The PDK used here is ASAP7 with modified .lib files: the timing, capacitance and power values were changed, while the .lef, .gds and wire RC files are unchanged. All results below are for the modified .lib, and differ from what the original PDK gives.

`src/rtl/l2_tag_ctrl.sv`:
```
// rtl/l2_tag_ctrl.sv - L2 tag store sequencer/arbiter for two L1 miss requesters (optional macro L2_INVALID_FIRST_EN)
module l2_tag_ctrl (
    input  logic        clk,
    input  logic        reset,
    input  logic        ic_req,
    input  logic [25:0] ic_addr,
    output logic        ic_ack,
    input  logic        dc_req,
    input  logic        dc_wr,
    input  logic [25:0] dc_addr,
    output logic        dc_ack,
    output logic        rsp_hit,
    output logic [1:0]  rsp_way,
    output logic [8:0]  l2_index,
    output logic [17:0] l2_tag_wd,
    output logic        l2_dirty_wd,
    output logic        l2_block0_rw,
    output logic        l2_block1_rw,
    output logic        l2_block2_rw,
    output logic        l2_block3_rw,
    input  logic [17:0] l2_tag0_rd,
    input  logic [17:0] l2_tag1_rd,
    input  logic [17:0] l2_tag2_rd,
    input  logic [17:0] l2_tag3_rd,
    input  logic        l2_dirty0,
    input  logic        l2_dirty1,
    input  logic        l2_dirty2,
    input  logic        l2_dirty3,
    input  logic [2:0]  plru,
    output logic        miss_req,
    output logic [1:0]  miss_way,
    output logic [8:0]  miss_index,
    output logic        miss_wb,
    output logic [16:0] miss_wb_tag,
    input  logic        fill_done
);

    typedef enum logic [2:0] {
        S_IDLE,
        S_LOOKUP,
        S_COMPARE,
        S_MISS,
        S_UPDATE,
        S_ACK
    } state_t;

    state_t      state_q;
    logic        last_dc_q;
    logic        src_dc_q;
    logic        wr_q;
    logic [16:0] tag_q;
    logic        hit_q;
    logic [1:0]  way_q;

    logic        ic_ack_q;
    logic        dc_ack_q;
    logic        rsp_hit_q;
    logic [1:0]  rsp_way_q;
    logic [8:0]  l2_index_q;
    logic [17:0] l2_tag_wd_q;
    logic        l2_dirty_wd_q;
    logic [3:0]  block_rw_q;
    logic        miss_req_q;
    logic [1:0]  miss_way_q;
    logic [8:0]  miss_index_q;
    logic        miss_wb_q;
    logic [16:0] miss_wb_tag_q;

    logic [17:0] tag_rd [4];
    logic [3:0]  dirty_rd;
    logic [3:0]  hit_vec;
    logic        hit_any;
    logic [1:0]  hit_way;
    logic [1:0]  plru_way;
    logic [1:0]  victim_way;
    logic        grant_dc;
    logic [25:0] grant_addr;

    // Round-robin grant: when both request, the source not granted last wins
    always_comb begin
        grant_dc   = dc_req & (~ic_req | ~last_dc_q);
        grant_addr = grant_dc ? dc_addr : ic_addr;
    end

    // Hit detection, lowest-way priority, and victim selection from RAM read data
    always_comb begin
        tag_rd[0] = l2_tag0_rd;
        tag_rd[1] = l2_tag1_rd;
        tag_rd[2] = l2_tag2_rd;
        tag_rd[3] = l2_tag3_rd;
        dirty_rd  = {l2_dirty3, l2_dirty2, l2_dirty1, l2_dirty0};
        hit_vec   = '0;
        hit_way   = 2'd0;
        for (int i = 0; i < 4; i++) begin
            hit_vec[i] = tag_rd[i][17] & (tag_rd[i][16:0] == tag_q);
        end
        for (int i = 3; i >= 0; i--) begin
            if (hit_vec[i]) hit_way = 2'(i);
        end
        hit_any  = |hit_vec;
        plru_way = plru[0] ? (plru[2] ? 2'd3 : 2'd2) : (plru[1] ? 2'd1 : 2'd0);
`ifdef L2_INVALID_FIRST_EN
        victim_way = plru_way;
        for (int i = 3; i >= 0; i--) begin
            if (!tag_rd[i][17]) victim_way = 2'(i);
        end
`else
        victim_way = plru_way;
`endif
    end

    // Sequencer with all outputs registered
    always_ff @(posedge clk or negedge reset) begin
        if (!reset) begin
            state_q       <= S_IDLE;
            last_dc_q     <= 1'b1;
            src_dc_q      <= 1'b0;
            wr_q          <= 1'b0;
            tag_q         <= '0;
            hit_q         <= 1'b0;
            way_q         <= '0;
            ic_ack_q      <= 1'b0;
            dc_ack_q      <= 1'b0;
            rsp_hit_q     <= 1'b0;
            rsp_way_q     <= '0;
            l2_index_q    <= '0;
            l2_tag_wd_q   <= '0;
            l2_dirty_wd_q <= 1'b0;
            block_rw_q    <= '0;
            miss_req_q    <= 1'b0;
            miss_way_q    <= '0;
            miss_index_q  <= '0;
            miss_wb_q     <= 1'b0;
            miss_wb_tag_q <= '0;
        end else begin
            case (state_q)
                S_IDLE: begin
                    if (ic_req | dc_req) begin
                        src_dc_q   <= grant_dc;
                        wr_q       <= grant_dc & dc_wr;
                        tag_q      <= grant_addr[25:9];
                        l2_index_q <= grant_addr[8:0];
                        state_q    <= S_LOOKUP;
                    end
                end
                S_LOOKUP: begin
                    state_q <= S_COMPARE;
                end
                S_COMPARE: begin
                    if (hit_any) begin
                        hit_q         <= 1'b1;
                        way_q         <= hit_way;
                        block_rw_q    <= 4'b0001 << hit_way;
                        l2_tag_wd_q   <= {1'b1, tag_q};
                        l2_dirty_wd_q <= dirty_rd[hit_way] | wr_q;
                        state_q       <= S_UPDATE;
                    end else begin
                        hit_q         <= 1'b0;
                        way_q         <= victim_way;
                        miss_req_q    <= 1'b1;
                        miss_way_q    <= victim_way;
                        miss_index_q  <= l2_index_q;
                        miss_wb_q     <= tag_rd[victim_way][17] & dirty_rd[victim_way];
                        miss_wb_tag_q <= tag_rd[victim_way][16:0];
                        state_q       <= S_MISS;
                    end
                end
                S_MISS: begin
                    if (fill_done) begin
                        miss_req_q    <= 1'b0;
                        block_rw_q    <= 4'b0001 << way_q;
                        l2_tag_wd_q   <= {1'b1, tag_q};
                        l2_dirty_wd_q <= wr_q;
                        state_q       <= S_UPDATE;
                    end
                end
                S_UPDATE: begin
                    block_rw_q    <= '0;
                    l2_tag_wd_q   <= '0;
                    l2_dirty_wd_q <= 1'b0;
                    rsp_hit_q     <= hit_q;
                    rsp_way_q     <= way_q;
                    ic_ack_q      <= ~src_dc_q;
                    dc_ack_q      <= src_dc_q;
                    state_q       <= S_ACK;
                end
                S_ACK: begin
                    ic_ack_q  <= 1'b0;
                    dc_ack_q  <= 1'b0;
                    rsp_hit_q <= 1'b0;
                    rsp_way_q <= '0;
                    last_dc_q <= src_dc_q;
                    state_q   <= S_IDLE;
                end
                default: begin
                    state_q <= S_IDLE;
                end
            endcase
        end
    end

    assign ic_ack       = ic_ack_q;
    assign dc_ack       = dc_ack_q;
    assign rsp_hit      = rsp_hit_q;
    assign rsp_way      = rsp_way_q;
    assign l2_index     = l2_index_q;
    assign l2_tag_wd    = l2_tag_wd_q;
    assign l2_dirty_wd  = l2_dirty_wd_q;
    assign l2_block0_rw = block_rw_q[0];
    assign l2_block1_rw = block_rw_q[1];
    assign l2_block2_rw = block_rw_q[2];
    assign l2_block3_rw = block_rw_q[3];
    assign miss_req     = miss_req_q;
    assign miss_way     = miss_way_q;
    assign miss_index   = miss_index_q;
    assign miss_wb      = miss_wb_q;
    assign miss_wb_tag  = miss_wb_tag_q;

endmodule

```
`config.mk`:
```
export PLATFORM = asap7
export DESIGN_NAME = l2_tag_ctrl
export DESIGN_NICKNAME = d
export VERILOG_FILES = /design/src/rtl/l2_tag_ctrl.sv
export SDC_FILE = /design/constraint.sdc
export NUM_CORES = 1
export LEC_CHECK = 0
export ABC_AREA = 1
export BUFFER_PORTS_ARGS = -buffer_cell BUFx2_ASAP7_75t_R
export CELL_PAD_IN_SITES_DETAIL_PLACEMENT = 1
export CELL_PAD_IN_SITES_GLOBAL_PLACEMENT = 2
export CORE_MARGIN = 1.2
export CORE_UTILIZATION = 31
export CORNER = TC
export CTS_BUF_LIST = BUFx4_ASAP7_75t_R
export CTS_CLUSTER_SIZE = 16
export DETAILED_ROUTE_END_ITERATION = 12
export PLACE_DENSITY_LB_ADDON = 0.1
export SETUP_SLACK_MARGIN = 30.0
export SKIP_LAST_GASP = 1
export SYNTH_ARGS = -nofsm -noshare
export SYNTH_HDL_FRONTEND = slang
export SYNTH_SLANG_ARGS = --single-unit
export TC_NLDM_LIB_FILES = /design/modified/asap7sc7p5t_AO_RVT_TT_nldm_211120.lib /design/modified/asap7sc7p5t_INVBUF_RVT_TT_nldm_220122.lib /design/modified/asap7sc7p5t_OA_RVT_TT_nldm_211120.lib /design/modified/asap7sc7p5t_SIMPLE_RVT_TT_nldm_211120.lib /design/modified/asap7sc7p5t_SEQ_RVT_TT_nldm_220123.lib
```
`constraint.sdc`:
```
# times in ps, capacitances in fF
create_clock -name clk -period 390 [get_ports clk]
set_clock_uncertainty 5 [all_clocks]
set_input_delay 39 -clock clk [delete_from_list [all_inputs] [get_ports clk]]
set_output_delay 39 -clock clk [all_outputs]
set_load 10 [all_outputs]
```
`asap7_excerpts/config.mk`:
```
# Excerpt of asap7/config.mk
# A value set with ?= is a default, which the design's own settings replace.
export DONT_USE_CELLS          = *x1p*_ASAP7* *xp*_ASAP7*
export DONT_USE_CELLS          += SDF* ICG*
export MIN_ROUTING_LAYER       ?= M2
export MIN_CLK_ROUTING_LAYER   ?= M4
export MAX_ROUTING_LAYER       ?= M7
```
`asap7_excerpts/tech.lef`:
```
# Excerpt of asap7/lef/asap7_tech_1x_201209.lef
LAYER M2
  TYPE ROUTING ;
  DIRECTION HORIZONTAL ;
  WIDTH 0.018 ;
  PITCH 0.045 0.036 ;
END M2
LAYER M3
  TYPE ROUTING ;
  DIRECTION VERTICAL ;
  PITCH 0.036 ;
  WIDTH 0.018 ;
END M3
LAYER M4
  TYPE ROUTING ;
  DIRECTION HORIZONTAL ;
  PITCH 0.048 ;
  WIDTH 0.024 ;
END M4
LAYER M5
  TYPE ROUTING ;
  DIRECTION VERTICAL ;
  PITCH 0.048 ;
  WIDTH 0.024 ;
END M5
LAYER M6
  TYPE ROUTING ;
  DIRECTION HORIZONTAL ;
  PITCH 0.064 ;
  WIDTH 0.032 ;
END M6
LAYER M7
  TYPE ROUTING ;
  DIRECTION VERTICAL ;
  PITCH 0.064 ;
  WIDTH 0.032 ;
  TYPE ROUTING ;
  DIRECTION VERTICAL ;
END M7
# Excerpt of asap7/lef/asap7sc7p5t_28_R_1x_220121a.lef
SITE asap7sc7p5t
  CLASS CORE ;
  SIZE 0.054 BY 0.270 ;
END asap7sc7p5t
```
`asap7_excerpts/setRC.tcl`:
```
# Excerpt of asap7/setRC.tcl
# kohm/um and fF/um, for estimates until the routed wires are extracted.
set_layer_rc -layer M2 -resistance 4.62311E-02 -capacitance 1.84542E-01
set_layer_rc -layer M3 -resistance 3.63251E-02 -capacitance 1.53955E-01
set_layer_rc -layer M4 -resistance 2.03083E-02 -capacitance 1.89434E-01
set_layer_rc -layer M5 -resistance 1.93005E-02 -capacitance 1.71593E-01
set_layer_rc -layer M6 -resistance 1.18619E-02 -capacitance 1.76146E-01
set_layer_rc -layer M7 -resistance 1.25311E-02 -capacitance 1.47030E-01
set_wire_rc -signal -resistance 3.23151E-02 -capacitance 1.73323E-01
set_wire_rc -clock -resistance 5.13971E-02 -capacitance 1.44549E-01
```
`asap7_excerpts/modified/cells.lib`:
```
/* modified .lib: these are not the original PDK's values */
/* An excerpt, not the whole library; the values are the modified ones that the flow read. Cells:
   for some kinds of gate, the type with the most instances after synthesis (run 1). Some cells of
   the worst setup path after synthesis (run 1) are included. Delay tables are given for some arcs
   of that path, cut to the rows and columns near its slews and loads. Where several tables fit an
   arc's edges, the slowest sets its delay; tables that set no delay on this path are left out.
   Further tables are examples, with their first few index points only. Units and nominal
   conditions, the same in each file, are given once. Other cells, attributes and tables are
   omitted. */
/* /design/modified/asap7sc7p5t_AO_RVT_TT_nldm_211120.lib (modified) */
library (asap7sc7p5t_AO_RVT_TT_nldm_211120) {
  delay_model : table_lookup;
  capacitive_load_unit (1,ff);
  leakage_power_unit : "1pW";
  time_unit : "1ps";
  voltage_unit : "1V";
  input_threshold_pct_fall : 50;
  input_threshold_pct_rise : 50;
  nom_voltage : 0.7;
  output_threshold_pct_fall : 50;
  output_threshold_pct_rise : 50;
  slew_lower_threshold_pct_fall : 10;
  slew_lower_threshold_pct_rise : 10;
  slew_upper_threshold_pct_fall : 90;
  slew_upper_threshold_pct_rise : 90;
  lu_table_template (delay_template_7x7_x1) {
    variable_1 : input_net_transition;
    variable_2 : total_output_net_capacitance;
  }
  power_lut_template (power_template_7x7_x1) {
    variable_1 : input_transition_time;
    variable_2 : total_output_net_capacitance;
  }
  cell (AO21x1_ASAP7_75t_R) {
    area : 0.08748;
    leakage_power () {
      value : 219.613;
    }
    pin (Y) {
      direction : output;
      function : "(A1 * A2) + (B)";
      internal_power () {
        related_pin : "B";
        when : "(!A1 * !A2)";
        rise_power (power_template_7x7_x1) {
          index_1 ("5, 10");
          index_2 ("0.72, 1.44, 2.88");
          values ( \
            "0.0879326, 0.0914596, 0.0943472", \
            "0.0843134, 0.0876412, 0.0906349" \
          );
        }
      }
    }
    pin (A1) {
      direction : input;
      capacitance : 0.533784;
    }
    pin (A2) {
      direction : input;
      capacitance : 0.547219;
    }
    pin (B) {
      direction : input;
      capacitance : 0.547908;
    }
  }
  cell (AO22x2_ASAP7_75t_R) {
    area : 0.1458;
    pin (Y) {
      direction : output;
      function : "(A1 * A2) + (B1 * B2)";
      timing () {
        related_pin : "A2";
        timing_sense : positive_unate;
        timing_type : combinational;
        when : "(A1 * !B1 * B2)";
        cell_rise (delay_template_7x7_x1) {
          index_1 ("10, 20, 40");
          index_2 ("1.44, 2.88, 5.76");
          values ( \
            "30.7401, 35.6671, 44.0892", \
            "35.0245, 39.9389, 48.3517", \
            "42.4938, 47.4614, 55.8971" \
          );
        }
      }
    }
    pin (A1) {
      direction : input;
      capacitance : 0.489786;
    }
    pin (A2) {
      direction : input;
      capacitance : 0.536331;
    }
    pin (B1) {
      direction : input;
      capacitance : 0.524265;
    }
    pin (B2) {
      direction : input;
      capacitance : 0.561495;
    }
  }
}
/* /design/modified/asap7sc7p5t_INVBUF_RVT_TT_nldm_220122.lib (modified) */
library (asap7sc7p5t_INVBUF_RVT_TT_nldm_211120) {
  lu_table_template (delay_template_7x7_x1) {
    variable_1 : input_net_transition;
    variable_2 : total_output_net_capacitance;
  }
  cell (BUFx2_ASAP7_75t_R) {
    area : 0.0729;
    leakage_power () {
      value : 251.024;
    }
    pin (Y) {
      direction : output;
      function : "A";
    }
    pin (A) {
      direction : input;
      capacitance : 0.42208;
    }
  }
  cell (BUFx3_ASAP7_75t_R) {
    area : 0.08748;
    pin (Y) {
      direction : output;
      function : "A";
      timing () {
        related_pin : "A";
        timing_sense : positive_unate;
        timing_type : combinational;
        cell_fall (delay_template_7x7_x1) {
          index_1 ("20, 40, 80");
          index_2 ("5.76, 11.52, 23.04");
          values ( \
            "33.8471, 41.7161, 57.0658", \
            "41.6457, 49.7495, 64.9545", \
            "52.5057, 60.8867, 76.2409" \
          );
        }
      }
    }
    pin (A) {
      direction : input;
      capacitance : 0.497376;
    }
  }
  cell (INVx1_ASAP7_75t_R) {
    area : 0.04374;
    leakage_power () {
      value : 80.8309;
    }
    pin (Y) {
      direction : output;
      function : "!A";
    }
    pin (A) {
      direction : input;
      capacitance : 0.638526;
    }
  }
  cell (INVx8_ASAP7_75t_R) {
    area : 0.1458;
    pin (Y) {
      direction : output;
      function : "!A";
      timing () {
        related_pin : "A";
        timing_sense : negative_unate;
        timing_type : combinational;
        cell_rise (delay_template_7x7_x1) {
          index_1 ("5, 10, 20");
          index_2 ("5.76, 11.52");
          values ( \
            "9.49927, 13.6625", \
            "12.0297, 16.1708", \
            "15.8279, 21.1823" \
          );
        }
      }
    }
    pin (A) {
      direction : input;
      capacitance : 4.74889;
    }
  }
}
/* /design/modified/asap7sc7p5t_OA_RVT_TT_nldm_211120.lib (modified) */
library (asap7sc7p5t_OA_RVT_TT_nldm_211120) {
  lu_table_template (delay_template_7x7_x1) {
    variable_1 : input_net_transition;
    variable_2 : total_output_net_capacitance;
  }
  cell (OA21x2_ASAP7_75t_R) {
    area : 0.10206;
    leakage_power () {
      value : 195.604;
    }
    pin (Y) {
      direction : output;
      function : "(A1 * B) + (A2 * B)";
      timing () {
        related_pin : "A1";
        timing_sense : positive_unate;
        timing_type : combinational;
        cell_rise (delay_template_7x7_x1) {
          index_1 ("5, 10");
          index_2 ("1.44, 2.88");
          values ( \
            "25.0315, 29.4081", \
            "26.8364, 31.21" \
          );
        }
      }
    }
    pin (A1) {
      direction : input;
      capacitance : 0.54359;
    }
    pin (A2) {
      direction : input;
      capacitance : 0.573193;
    }
    pin (B) {
      direction : input;
      capacitance : 0.561201;
    }
  }
}
/* /design/modified/asap7sc7p5t_SIMPLE_RVT_TT_nldm_211120.lib (modified) */
library (asap7sc7p5t_SIMPLE_RVT_TT_nldm_211120) {
  lu_table_template (delay_template_7x7_x1) {
    variable_1 : input_net_transition;
    variable_2 : total_output_net_capacitance;
  }
  power_lut_template (power_template_7x7_x1) {
    variable_1 : input_transition_time;
    variable_2 : total_output_net_capacitance;
  }
  cell (AND2x2_ASAP7_75t_R) {
    area : 0.08748;
    leakage_power () {
      value : 265.121;
    }
    pin (Y) {
      direction : output;
      function : "(A * B)";
    }
    pin (A) {
      direction : input;
      capacitance : 0.338328;
    }
    pin (B) {
      direction : input;
      capacitance : 0.368425;
    }
  }
  cell (AND2x4_ASAP7_75t_R) {
    area : 0.1458;
    pin (Y) {
      direction : output;
      function : "(A * B)";
      timing () {
        related_pin : "B";
        timing_sense : positive_unate;
        timing_type : combinational;
        cell_fall (delay_template_7x7_x1) {
          index_1 ("20, 40");
          index_2 ("2.88, 5.76, 11.52");
          values ( \
            "24.057, 27.177, 32.395", \
            "30.5089, 33.6936, 39.1241" \
          );
        }
      }
    }
    pin (A) {
      direction : input;
      capacitance : 0.715974;
    }
    pin (B) {
      direction : input;
      capacitance : 0.690492;
    }
  }
  cell (NAND2x1_ASAP7_75t_R) {
    area : 0.08748;
    leakage_power () {
      value : 123.168;
    }
    pin (Y) {
      direction : output;
      function : "(!A) + (!B)";
      timing () {
        related_pin : "B";
        timing_sense : negative_unate;
        timing_type : combinational;
        cell_rise (delay_template_7x7_x1) {
          index_1 ("5, 10, 20, 40");
          index_2 ("0.72, 1.44");
          values ( \
            "9.17671, 12.516", \
            "11.0766, 14.3538", \
            "14.5062, 18.2901", \
            "19.3757, 24.5384" \
          );
        }
      }
      internal_power () {
        related_pin : "B";
        rise_power (power_template_7x7_x1) {
          index_1 ("5, 10");
          index_2 ("0.72, 1.44");
          values ( \
            "0.213285, 0.221769", \
            "0.204894, 0.211541" \
          );
        }
      }
    }
    pin (A) {
      direction : input;
      capacitance : 0.802048;
    }
    pin (B) {
      direction : input;
      capacitance : 0.802168;
    }
  }
  cell (NOR2x1_ASAP7_75t_R) {
    area : 0.08748;
    leakage_power () {
      value : 169.87;
    }
    pin (Y) {
      direction : output;
      function : "(!A * !B)";
      timing () {
        related_pin : "A";
        timing_sense : negative_unate;
        timing_type : combinational;
        cell_fall (delay_template_7x7_x1) {
          index_1 ("10, 20, 40");
          index_2 ("0.72, 1.44");
          values ( \
            "14.5664, 17.9995", \
            "18.9888, 22.8333", \
            "25.1718, 30.566" \
          );
        }
      }
    }
    pin (A) {
      direction : input;
      capacitance : 0.841142;
    }
    pin (B) {
      direction : input;
      capacitance : 0.854431;
    }
  }
  cell (OR2x2_ASAP7_75t_R) {
    area : 0.08748;
    leakage_power () {
      value : 339.42;
    }
    pin (Y) {
      direction : output;
      function : "(A) + (B)";
      timing () {
        related_pin : "A";
        timing_sense : positive_unate;
        timing_type : combinational;
        cell_fall (delay_template_7x7_x1) {
          index_1 ("10, 20, 40");
          index_2 ("1.44, 2.88");
          values ( \
            "30.5865, 34.8316", \
            "33.8141, 38.0618", \
            "39.577, 43.8605" \
          );
        }
      }
    }
    pin (A) {
      direction : input;
      capacitance : 0.395239;
    }
    pin (B) {
      direction : input;
      capacitance : 0.406196;
    }
  }
  cell (TIEHIx1_ASAP7_75t_R) {
    area : 0.04374;
    leakage_power () {
      value : 1.96411;
    }
    pin (H) {
      direction : output;
      function : "1";
    }
  }
  cell (XNOR2x1_ASAP7_75t_R) {
    area : 0.17496;
    leakage_power () {
      value : 276.494;
    }
    pin (Y) {
      direction : output;
      function : "(A * B) + (!A * !B)";
      timing () {
        related_pin : "A";
        timing_sense : positive_unate;
        timing_type : combinational;
        when : "B";
        cell_rise (delay_template_7x7_x1) {
          index_1 ("5, 10");
          index_2 ("0.72, 1.44, 2.88");
          values ( \
            "35.4522, 39.4487, 45.8259", \
            "38.0924, 41.9132, 48.437" \
          );
        }
      }
    }
    pin (A) {
      direction : input;
      capacitance : 1.30682;
    }
    pin (B) {
      direction : input;
      capacitance : 1.30406;
    }
  }
}
/* /design/modified/asap7sc7p5t_SEQ_RVT_TT_nldm_220123.lib (modified) */
library (asap7sc7p5t_SEQ_RVT_TT_nldm_220123) {
  lu_table_template (delay_template_7x7) {
    variable_1 : input_net_transition;
    variable_2 : total_output_net_capacitance;
  }
  power_lut_template (passive_power_template_7x1) {
    variable_1 : input_transition_time;
  }
  cell (DFFASRHQNx1_ASAP7_75t_R) {
    area : 0.37908;
    leakage_power () {
      value : 507.857;
    }
    pin (QN) {
      direction : output;
      function : "IQN";
      timing () {
        related_pin : "CLK";
        timing_sense : non_unate;
        timing_type : rising_edge;
        cell_fall (delay_template_7x7) {
          index_1 ("5, 10");
          index_2 ("1.44, 2.88, 5.76");
          values ( \
            "62.7836, 72.5934, 87.0969", \
            "64.6465, 74.461, 88.9645" \
          );
        }
      }
    }
    pin (CLK) {
      direction : input;
      capacitance : 0.407351;
      internal_power () {
        when : "(!D * !RESETN * !SETN * !QN)";
        rise_power (passive_power_template_7x1) {
          index_1 ("5, 10, 20");
          values ( \
            "0.285705, 0.282596, 0.277374" \
          );
        }
      }
    }
    pin (D) {
      direction : input;
      capacitance : 0.494278;
    }
    pin (RESETN) {
      direction : input;
      capacitance : 0.651015;
    }
    pin (SETN) {
      direction : input;
      capacitance : 0.949916;
    }
    ff (IQN,IQNN) {
      clear : "!SETN";
      clocked_on : "CLK";
      next_state : "!D";
      preset : "!RESETN";
    }
  }
}
```
# results with the modified .lib
# Word-level counts from Yosys, hierarchy flattened
# Index checks and enable logic that the tools add are counted.
# word_totals
reg_bits	93
latchBits	0
mem_bits_rw	0
rom_bits	0
input_bits	137
word_cells	100
memories	0
# classes
n_addsub	0
multipliers	0
div	0
order_cmp	3
n_eq_ne	13
shifts	2
n_mux	37
n_bitwise	15
n_reduce_logical	10
# ops
operator	count
$mux 18	4
$eq 17x17->1	4
$pmux 18 s3	1
$bmux 18 s2	1
$mux 26	1
$pmux 3 s5	1
$mux 2	6
$pmux 4 s3	1
$mux 1	9
$mux 3	3
$mux 4	2
$ne 2x2->1 const B	4
$pmux 1 s2	4
$shl 1x2->4 const A	2
$and 1x1->1	7
$eq 3x2->1 const B	2
$eq 3x3->1 const B	2
$lt 2x3->1 const B	2
$reduce_and 2->1	3
$reduce_and 3->1	2
$bmux 1 s2	2
$not 1->1	4
$pmux 2 s2	1
$reduce_bool 2->1	2
8 further kinds	10

# Depth between registers and ports, before layout
# Gate-level depths: netlist (run 1).
# logic_depth
word_depth	11
ltp_mapped	17
mapped_depth_nobuf	15

# Least setup slack after synthesis (run 1)
# OpenSTA, ideal clock, no wires.
# synth_path
path_kind	register to register
startpoint	register tag_q[7]
endpoint	register l2_tag_wd_q[10], in the netlist l2_tag_wd[10]
setup_ps	25.3
arrival_time_ps	380.3
required_ps	359.7
slack_ps	-20.6
stages_incl_launch_ff	14
path_buffers	3
path_cell_list	DFFASRHQNx1 BUFx3 OR2x2 NAND2x1 NOR2x1 AND3x1 NAND3x1 AND3x2 NAND2x2 AND2x4 BUFx12f INVx8 BUFx12f AO22x2
# synth_via
elab_chain_cells	5
elab_cells_between_ends	11
classes_between	eq/ne (5); bitwise (4); reduce/logical (2)
# synth_lines
item	line_no	text
start, declared	51	logic [16:0] tag_q;
start signal, assigned	141	tag_q <= grant_addr[25:9];
$eq 17x17->1	95	hit_vec[i] = tag_rd[i][17] & (tag_rd[i][16:0] == tag_q);
$and 1x1->1	95	
$reduce_or 4->1 *	100	hit_any = |hit_vec;
$ne 2x2->1 (no source line) *	n/a	
$reduce_and 3->1 (no source line) *	n/a	
end signal, assigned	154	l2_tag_wd_q <= {1'b1, tag_q};
end signal, assigned	172	l2_tag_wd_q <= {1'b1, tag_q};
end, declared	60	logic [17:0] l2_tag_wd_q;
# Every way passes the cells marked *; elsewhere a longest branch is shown, timed or not.
# A chain may end at the register's enable or synchronous reset.

# Worst setup path in the final report (run 1)
# layout_path
startpoint	register tag_q[16]
endpoint	register block_rw_q[1]
# layout_via
elab_chain_cells	9
elab_cells_between_ends	18
classes_between	eq/ne (5); shift (1); mux (6); bitwise (4); reduce/logical (2)
# layout_lines
item	line_no	text
$eq 17x17->1	95	
$and 1x1->1	95	
$mux 2 (4 in series)	98	if (hit_vec[i]) hit_way = 2'(i);
$shl 1x2->4	153	block_rw_q <= 4'b0001 << hit_way;
$mux 4	150	if (hit_any) begin
$pmux 4 s3	136	case (state_q)
end signal, assigned	153	
end signal, assigned	171	block_rw_q <= 4'b0001 << way_q;
end, declared	62	logic [3:0] block_rw_q;
# Several ways; a longest one is shown, not always the timed one. The select of a mux whose other input is x is not followed.

# Use of the excerpt's cells after synthesis (run 1)
# synth_cell_usage
cell	count	area_um2
NAND2x1	196	17.146
INVx1	137	5.992
AO21x1	118	10.323
DFFASRHQNx1	93	35.254
NOR2x1	80	6.998
AND2x2	69	6.036
OA21x2	35	3.572
BUFx2	32	2.333
OR2x2	13	1.137
AO22x2	10	1.458
BUFx3	4	0.350
XNOR2x1	1	0.175
AND2x4	1	0.146
INVx8	1	0.146
TIEHIx1	1	0.044
other types (23)	182	21.083
all cells	973	112.193

# Worst setup path after synthesis (run 1), arc by arc
# OpenSTA, ideal clock, no wires.
# synth_launch
path_kind	register to register
launch_clock_arrival_ps	0.0
# synth_arcs
cell	arc	edges	in_slew_ps	output_load_fF	arc_delay_ps	t_out_ps
DFFASRHQNx1	CLK->QN	rise->fall	0.0	2.18	66.0	66.0
BUFx3	A->Y	fall->fall	35.7	8.31	43.6	109.5
OR2x2	A->Y	fall->fall	28.5	1.22	35.6	145.1
NAND2x1	B->Y	fall->rise	13.3	0.81	12.6	157.8
NOR2x1	A->Y	rise->fall	16.2	0.38	15.6	173.3
AND3x1	B->Y	fall->fall	14.1	0.93	18.9	192.2
NAND3x1	C->Y	fall->rise	9.9	1.42	20.6	212.9
AND3x2	A->Y	rise->rise	27.4	4.00	40.9	253.8
NAND2x2	B->Y	rise->fall	26.3	4.11	18.2	272.0
AND2x4	B->Y	fall->fall	21.9	1.85	23.6	295.5
BUFx12f	A->Y	fall->fall	8.3	8.18	22.4	317.9
INVx8	A->Y	fall->rise	12.2	5.50	12.7	330.6
BUFx12f	A->Y	rise->rise	13.8	5.30	21.8	352.4
AO22x2	A2->Y	rise->rise	11.0	0.49	27.9	380.3
# synth_capture
arrival_time_ps	380.3
required_ps	359.7
slack_ps	-20.6

# results with the modified .lib
==> qor.txt, run 1 <==
Status - complete, but fails checks
Violated checks - setup timing
WP data arrival - 476 ps
Most common cell after layout, fill and taps aside - BUFx2
Final wirelength - 3.92 mm
Placed Instances - 1455
HP Class - in2reg
ANT cells - 0
Max Slew Vio Count - 0
Share of layout cells above drive strength 1 - 0.395
Syn Area/Cell - 0.115 sq um
P&R area growth vs syn - 32.3%
Clock Path Buffers - 2
Net count reported at finish - 1528
M4 Routed Length - 318 microns
Die X - 21.4 microns
DRC - 0
Setup TNS - -1147 ps
Max_slew headroom - 0.558
Ports - 204
Post-synth top flop - DFFASRHQNx1
Critical path endpoint category - register
First-pass GRT wire length - 5.68 mm
Max Freq - 2.38 GHz
Post-synth cell types - 38
Worst setup SP type - register
Antenna-violating nets left - 0
Via density - 6.57
Pwr dens - 16700 mW/mm^2
Most frequent cells in the layout - 234 x BUFx2, 194 x NAND2x1, 136 x INVx1
Fin crit period - 420 ps
Sink Count - 93
Iteration-0 DRC Markers - 166
DPL Wire Length - 3.18 mm
Core Area - 353 sq um
Ys async rst share - 1.00
Largest family of logic cells by synthesized area - simple AND/OR/NAND/NOR gates
Top Metal Used - M5
Adder-cell share of the synthesized area - 0
Synthesized flop and latch total - 93
Worst path required time - 446 ps
Sequential share of the synthesized area - 0.314
Period utilisation layout - 1.08
Max VDD drop - 3.51 mV
Routed wire per std cell - 2.56 microns
M3 Wirelength - 1.81 mm
Clk Tree Root Cell - BUFx4
Gpl congestion - 0.578
CTS tree - built
Worst Tran Pin Value - 142 ps
Vias in the first global route - 9445
Unrepaired setup endpoints after global routing - yes
GRT Util Overall - 0.103
Simple-Gate Fraction of Synth Area - 0.368
Final hold violation count - 0
Number of H-tree levels - 3
XOR/XNOR Fraction of Synth Area - 0.00312
First-pass iteration count of the detailed router - 4
PortBufs - 203
P_leak - 193 nW
Largest net degree at the start of global routing - 48
Die Y-Extent - 21.4 microns
Cells after Synth - 973
Non-Filler Instances - 1532
CTS buffer count - 9
Site Rows - 69
Final setup vio count - 58
Complex-gate fraction of the synthesized area - 0.200
Worst-Skew Late Latency - 85 ps
Full die area - 459 sq um
PnR worst setup slack - -30.2 ps
Synth Cell Area - 112 sq um
CP Class - reg2reg
Initial Utilization - 0.318
Biggest fanout along the worst timing path - 19
Wire length on M2 - 1.64 mm
Max-Cap Viols - 0
Via count - 10064
Synth warn - 1
CTS clk-pin slew, worst paths - 38 ps
GRT overflow - 0
-- area by class of cell --
type / instances / area (sq um)
fillers: 2484 / 205
repair buffers: 368 / 31.2
flip-flops and latches: 93 / 35.3
tie cells: 93 / 4.07
clock buffers: 10 / 1.02
inverters: 154 / 7.48
well taps: 138 / 4.02
clock inverters: 4 / 0.292
multi-input cells: 672 / 65.1
-- cells by family after synthesis --
family	after synthesis
AOI/OAI and AO/OA	220
xor gates and xnor gates	2
buffers and inverters	207
DFF	93
other	1
and+or+nand+nor	450
-- Yosys cell counts, drive strengths merged (13+ instances only) --
cell / count / area (sq um)
NAND2: 204 / 18.3
DFFASRHQN: 93 / 35.3
AO21: 118 / 10.3
BUF: 53 / 5.48
NOR2: 82 / 7.29
NAND3: 14 / 2.25
AND3: 48 / 4.21
AO22: 26 / 3.56
OR2: 13 / 1.14
OA21: 35 / 3.57
AO32: 14 / 1.63
OAI21: 18 / 2.10
AND2: 70 / 6.18
INV: 154 / 7.33
-- final timing paths --
| kind | from | end | slack (ps) | depth (start not counted) |
|---|---|---|---|---|
| worst max-delay path | tag_q[16]$_DFFE_PN0P_ | block_rw_q[1]$_DFFE_PN0P_ | -30 | 12 |
| worst min-delay path | dc_addr[17] | tag_q[8]$_DFFE_PN0P_ | 6 | 3 |
| worst max register to register | tag_q[16]$_DFFE_PN0P_ | block_rw_q[1]$_DFFE_PN0P_ | -30 | 12 |
| worst min register to register | block_rw_q[2]$_DFFE_PN0P_ | block_rw_q[2]$_DFFE_PN0P_ | 58 | 1 |
| max in group asynchronous | reset | last_dc_q$_DFFE_PN1P_ | 278 | 4 |
| min in group asynchronous | reset | miss_wb_tag[2]$_DFFE_PN0P_ | 10 | 4 |
-- through the flow --
stage	instance area [sq um]	hold slack, ps	worst slack, ps	total power, W	util
detailed placement	140	50.2	-38.8	0.00225	0.396
finish	148	6.07	-30.2	0.00249	0.420
CTS	147	3.56	-29.8	0.00247	0.415
global placement	140	50.1	-34.5	0.00225	0.396
floorplan	117	5.20	-13.8	0.00190	-
global route	148	0.268	-39.3	0.00259	0.420
-- power by group --
part           switching [W]  total, W  internal (W)
Sequential         0.0000668  0.000582      0.000515
Clock              0.0000963  0.000143     0.0000466
Combinational        0.00102   0.00176      0.000738
Total                0.00119   0.00249       0.00130
-- state kept, by name, indices dropped and copies added, names as in the netlist, 2 cells and up --
register     flops
way_q            2
rsp_way          2
miss_way         2
l2_index         9
miss_index       9
tag_q           17
miss_wb_tag     17
state_q          3
l2_tag_wd       18
block_rw_q       4
-- metal layers --
| metal | vias up | track usage |
|---|---|---|
| M1 | 3825 | - |
| M2 | 5610 | 0.241 |
| M3 | 506 | 0.199 |
| M5 | 0 | 0.0289 |
| M6 | 0 | 0 |
| M7 | - | 0 |
| M4 | 123 | 0.0327 |
-- repair_timing --
action | in CTS | in global routing
endpoints found under the setup margin | 59 | 62
cloned | 3 | 1
endpoints found under the hold margin | 52 | 1
setup buffers | 15 | 12
hold buffers | 31 | 1
resized for setup | 36 | 11
pin swaps | 33 | 15
-- critical path: stages, from the launching register on --
cell         delay (ps)
DFFASRHQNx1          85
BUFx3                38
AND2x2               23
NOR2x1               24
AND2x2               27
AND3x1               26
NAND3x1              16
AND3x4               31
NAND2x2              20
AND2x4               28
INVx8                16
OR2x2                37
OAI21x1              15
Note: power is estimated with default switching activity, not from simulation.
==> run 2: changes to the inputs <==
- CAP_MARGIN: not set -> 40
- CORE_UTILIZATION: 31 -> 35
- GPL_ROUTABILITY_DRIVEN: not set -> 0
- clock period: 390 -> 470 ps (I/O delays scaled with it)
# results with the modified .lib
==> run 2 against run 1 <==
Against the previous run: the run now ends clean; final area decreased by 5.8%; setup slack improved by 68 ps; via count shrank 4.3%; core utilization grew 2.7 points; cell count down 5.2%; die area down 10%; global-route usage grew 0.33 points; non-clock buffer count fell by 76; sequential power decreased by 17%.
==> qor.txt, run 2 (same netlist as run 1, synthesis figures left out) <==
Largest net degree at the start of global routing - 45
Non-Filler Instances - 1452
Worst path required time - 527 ps
Worst-Skew Late Latency - 83 ps
Most common cell after layout, fill and taps aside - BUFx2
Share of layout cells above drive strength 1 - 0.360
Fin crit period - 432 ps
Routed wire per std cell - 2.52 microns
Max VDD drop - 2.97 mV
GRT Util Overall - 0.106
Full die area - 412 sq um
Reg2reg setup slack - 38 ps
DPL Wire Length - 2.96 mm
FF/Latch Area - 35.3 sq um
WP data arrival - 489 ps
Final hold violation count - 0
Final setup vio count - 0
Clk Tree Root Cell - BUFx4
Pwr dens - 14000 mW/mm^2
Max-Cap Viols - 0
First-pass GRT wire length - 5.32 mm
CTS clk-pin slew, worst paths - 37 ps
Wire length on M2 - 1.50 mm
Worst r2r src - tag_q[8]$_DFFE_PN0P_
HP Class - in2reg
Max_slew headroom - 0.425
WHS Endpoint - tag_q[10]$_DFFE_PN0P_
Most frequent cells in the layout - 224 x BUFx2, 194 x NAND2x1, 134 x INVx1
Setup TNS - 0 ps
Vias in the first global route - 9102
Core Util, Final - 0.447
Die Y-Extent - 20.3 microns
Critical path endpoint category - register
Net count reported at finish - 1454
Worst reg2reg path endpoint - block_rw_q[3]$_DFFE_PN0P_
Antenna-violating nets left - 0
P_leak - 168 nW
CTS tree - built
Clock Path Buffers - 2
Iteration-0 DRC Markers - 153
Sink Count - 93
Die X - 20.3 microns
M4 Routed Length - 325 microns
CTS buffer count - 9
Filler instances - 2299
DRC - 0
Period utilisation layout - 0.920
GRT overflow - 0
Worst hold start - dc_addr[19]
P&R area growth vs syn - 24.5%
Unrepaired setup endpoints after global routing - yes
Worst Tran Pin Value - 184 ps
Via count - 9634
R2R cell count - 12
Multi-input logic area - 64.4 sq um
Ports - 204
ANT cells - 0
Site Rows - 65
PortBufs - 203
Worst setup SP type - register
Final wirelength - 3.67 mm
CP Class - reg2reg
WHS Path Cells - 3
Number of H-tree levels - 3
Biggest fanout along the worst timing path - 5
Placed Instances - 1377
Status - finished, final reports clean
First-pass iteration count of the detailed router - 4
Max reg flops - 18
Core Area - 313 sq um
Via density - 6.63
M3 Wirelength - 1.70 mm
Initial Utilization - 0.359
Max Slew Vio Count - 0
Max Freq - 2.31 GHz
-- run 2: power by group --
part           total (W)  internal [W]  leakage, nW  switching, W
sequential      0.000482      0.000427         28.5     0.0000552
clock           0.000122     0.0000377         2.91     0.0000843
combinational    0.00135      0.000521          136      0.000826
-- run 2: what timing repair did --
| item | 4_1_cts | 5_1_grt |
|---|---|---|
| endpoints found under the setup margin | 32 | 43 |
| pin swaps | 0 | 21 |
| setup buffers | 18 | 17 |
| endpoints found under the hold margin | 57 | 2 |
| hold buffers | 20 | 2 |
| gates cloned | 0 | 2 |
| gates resized for setup | 6 | 16 |
-- run 2: how the worst max path moves through the flow --
stage | end | slack [ps] | from | cells past startpoint
after floorplan | l2_tag_wd[10]$_DFFE_PN0P_ | 59 | tag_q[7]$_DFFE_PN0P_ | 13
after global placement | miss_wb_tag[5]$_DFFE_PN0P_ | 5 | tag_q[0]$_DFFE_PN0P_ | 11
after detailed placement | miss_req$_DFFE_PN0P_ | -1 | tag_q[12]$_DFFE_PN0P_ | 10
after CTS | block_rw_q[3]$_DFFE_PN0P_ | 32 | tag_q[8]$_DFFE_PN0P_ | 14
after global routing | block_rw_q[3]$_DFFE_PN0P_ | 23 | tag_q[8]$_DFFE_PN0P_ | 12
final | block_rw_q[3]$_DFFE_PN0P_ | 38 | tag_q[8]$_DFFE_PN0P_ | 12
-- run 2: layout make-up --
type | instances | share of cell area
sequential | 93 | 0.252
inverter | 154 | 0.0531
tie | 93 | 0.0291
timing repair buffer | 292 | 0.165
clock buffer | 9 | 0.00657
clock inverter | 7 | 0.00386
timing repair inverter | 2 | 0.00167
multi-input combinational | 672 | 0.461
tap | 130 | 0.0271
-- run 2: per-stage QoR --
stage          instance area (sq um)  power, W  hold WS (ps)  setup slack, ps
4_1_cts                          137   0.00192         0.414             32.3
3_3_place_gp                     132   0.00175          59.9             5.25
6_report                         140   0.00195          4.94             37.8
2_1_floorplan                    116   0.00156          13.2             59.4
3_5_place_dp                     132   0.00175          60.1            -1.09
5_1_grt                          140   0.00203         0.674             22.6
-- run 2: metal layers --
metal,track usage,vias up,share of wire
M1,-,3680,-
M2,0.242,5328,0.41
M3,0.211,509,0.46
M4,0.0371,117,0.089
M5,0.0261,0,0.037
M6,0,0,0
M7,0,-,0
-- run 2: worst max-delay path, stage by stage, from the launching register on --
cell,delay [ps]
DFFASRHQNx1,98
BUFx3,41
BUFx6f,22
NAND2x2,11
AND4x1,31
AND3x1,28
NAND3x1,17
AND3x4,30
NAND2x2,19
AND2x6,36
INVx8,16
OR2x2,35
OAI21x1,16
==> run 3: changes to the inputs <==
- CELL_PAD_IN_SITES_DETAIL_PLACEMENT: 1 -> 0
- CELL_PAD_IN_SITES_GLOBAL_PLACEMENT: 2 -> 1
- CORE_UTILIZATION: 35 -> 43
# results with the modified .lib
==> run 3 against run 2 <==
Against the previous run: cell count down 1.0%; core utilization rose by 9.5 points; wire length down 10%.
==> qor.txt, run 3 (same netlist as run 1, synthesis figures left out) <==
Die Y-Extent - 18.6 microns
Switch share - 0.491
Flop pwr share - 0.252
Status - finished, final reports clean
Final hold violation count - 0
Antenna-violating nets left - 0
Internal power - 0.000982 W
Setup TNS - 0 ps
Via density - 6.68
DRC - 0
Most common cell after layout, fill and taps aside - BUFx2
Most frequent cells in the layout - 223 x BUFx2, 196 x NAND2x1, 135 x INVx1
Pwr dens - 13900 mW/mm^2
Largest net degree at the start of global routing - 59
CTS buffer count - 9
Routed wire per std cell - 2.29 microns
Final setup vio count - 0
WHS Path Cells - 3
Worst-Skew Late Latency - 80 ps
CTS tree - built
PortBufs - 203
Max-Cap Viols - 0
ANT cells - 0
Share of layout cells above drive strength 1 - 0.356
Worst reg2reg path endpoint - miss_way[0]$_DFFE_PN0P_
CP Class - reg2reg
CTS clk-pin slew, worst paths - 35 ps
Initial Utilization - 0.438
Max_slew headroom - 0.472
Sink Count - 93
GRT overflow - 0
Psw - 0.000945 W
Site Rows - 59
Iteration-0 DRC Markers - 182
Worst setup SP type - register
WHS Endpoint - tag_q[13]$_DFFE_PN0P_
P_leak - 166 nW
Worst r2r src - tag_q[4]$_DFFE_PN0P_
Max Slew Vio Count - 0
Clock Path Buffers - 2
Vias in the first global route - 8612
Period utilisation layout - 0.910
Worst Tran Pin Value - 169 ps
Max VDD drop - 7.00 mV
Final wirelength - 3.30 mm
Core Area - 256 sq um
P&R area growth vs syn - 23.7%
Die X - 18.6 microns
Fin crit period - 428 ps
Biggest fanout along the worst timing path - 23
HP Class - in2reg
GRT Util Overall - 0.113
Via count - 9595
Clk Tree Root Cell - BUFx4
First-pass GRT wire length - 4.81 mm
Worst hold start - dc_addr[22]
R2R cell count - 12
Max reg flops - 18
WP data arrival - 485 ps
Max Freq - 2.34 GHz
Worst path required time - 527 ps
Critical path endpoint category - register
Unrepaired setup endpoints after global routing - yes
Reg2reg setup slack - 42 ps
Clk network pwr share - 0.063
First-pass iteration count of the detailed router - 4
Core Util, Final - 0.542
DPL Wire Length - 2.67 mm
Ports - 204
Number of H-tree levels - 3
Full die area - 344 sq um
Combinational Power Share - 0.684
Net count reported at finish - 1452
==> run 3: area by class of cell <==
type                       count  area, sq um
inverter                     154         7.39
clock inverter                 6        0.525
sequential                    93         35.3
timing repair buffer         292         23.1
fill                        1589          118
tie                           93         4.07
clock buffer                   9        0.919
multi-input combinational    672         64.1
tap                          118         3.44
==> run 3: power by group through the flow <==
stage	registers, W	logic (W)	clock network [W]
floorplan	0.000473	0.00109	0
global placement	0.000528	0.00120	0
detailed placement	0.000530	0.00121	0
CTS	0.000489	0.00130	0.000123
global route	0.000493	0.00138	0.000130
finish	0.000487	0.00132	0.000122
==> run 3: per-layer routing <==
metal	GRT usage	wire, microns	up-vias
M5	0.0298	134	2
M4	0.0411	394	109
M6	0	0	0
M3	0.219	1520	614
M7	0	0	-
M1	-	-	3676
M2	0.266	1250	5194
==> run 3: worst max-delay path: stages (launching register included) <==
cell         delay, ps
DFFASRHQNx1         93
BUFx3               41
NAND2x1             16
NAND2x1             15
NAND2x1             18
NOR2x1              19
NAND3x1             24
INVx1               18
NAND2x1             15
AND3x2              33
BUFx3               44
AND3x1              41
AO21x1              24
==> run 3: how the worst max path moves through the flow <==
stage                           from                           to  slack, ps  depth (start not counted)
2_1_floorplan   tag_q[7]$_DFFE_PN0P_    l2_tag_wd[10]$_DFFE_PN0P_         59                         13
3_3_place_gp   tag_q[12]$_DFFE_PN0P_   miss_wb_tag[5]$_DFFE_PN0P_         11                         10
3_5_place_dp   tag_q[12]$_DFFE_PN0P_  miss_wb_tag[11]$_DFFE_PN0P_          3                         10
4_1_cts         tag_q[6]$_DFFE_PN0P_     l2_tag_wd[0]$_DFFE_PN0P_         31                         11
5_1_grt         tag_q[4]$_DFFE_PN0P_         way_q[0]$_DFFE_PN0P_         25                         12
6_report        tag_q[4]$_DFFE_PN0P_      miss_way[0]$_DFFE_PN0P_         42                         12
==> run 3: timing repair <==
action | CTS | global route
endpoints found under the hold margin | 45 | 7
hold buffers | 14 | 7
setup buffers | 26 | 11
endpoints found under the setup margin | 33 | 34
cloned | 0 | 0
pin swaps | 0 | 12
gates resized for setup | 1 | 9
==> run 3: through the flow <==
stage,total power [W],area (sq um),std cells,hold slack (ps),worst slack (ps)
after floorplan,0.00156,116,1065,13.2,59.4
after global placement,0.00173,132,1364,60.4,11.0
after detailed placement,0.00174,132,1364,60.8,3.23
after CTS,0.00191,137,1419,0.915,31.4
after global routing,0.00200,139,1437,0.106,24.6
final,0.00193,139,1437,4.02,42.1
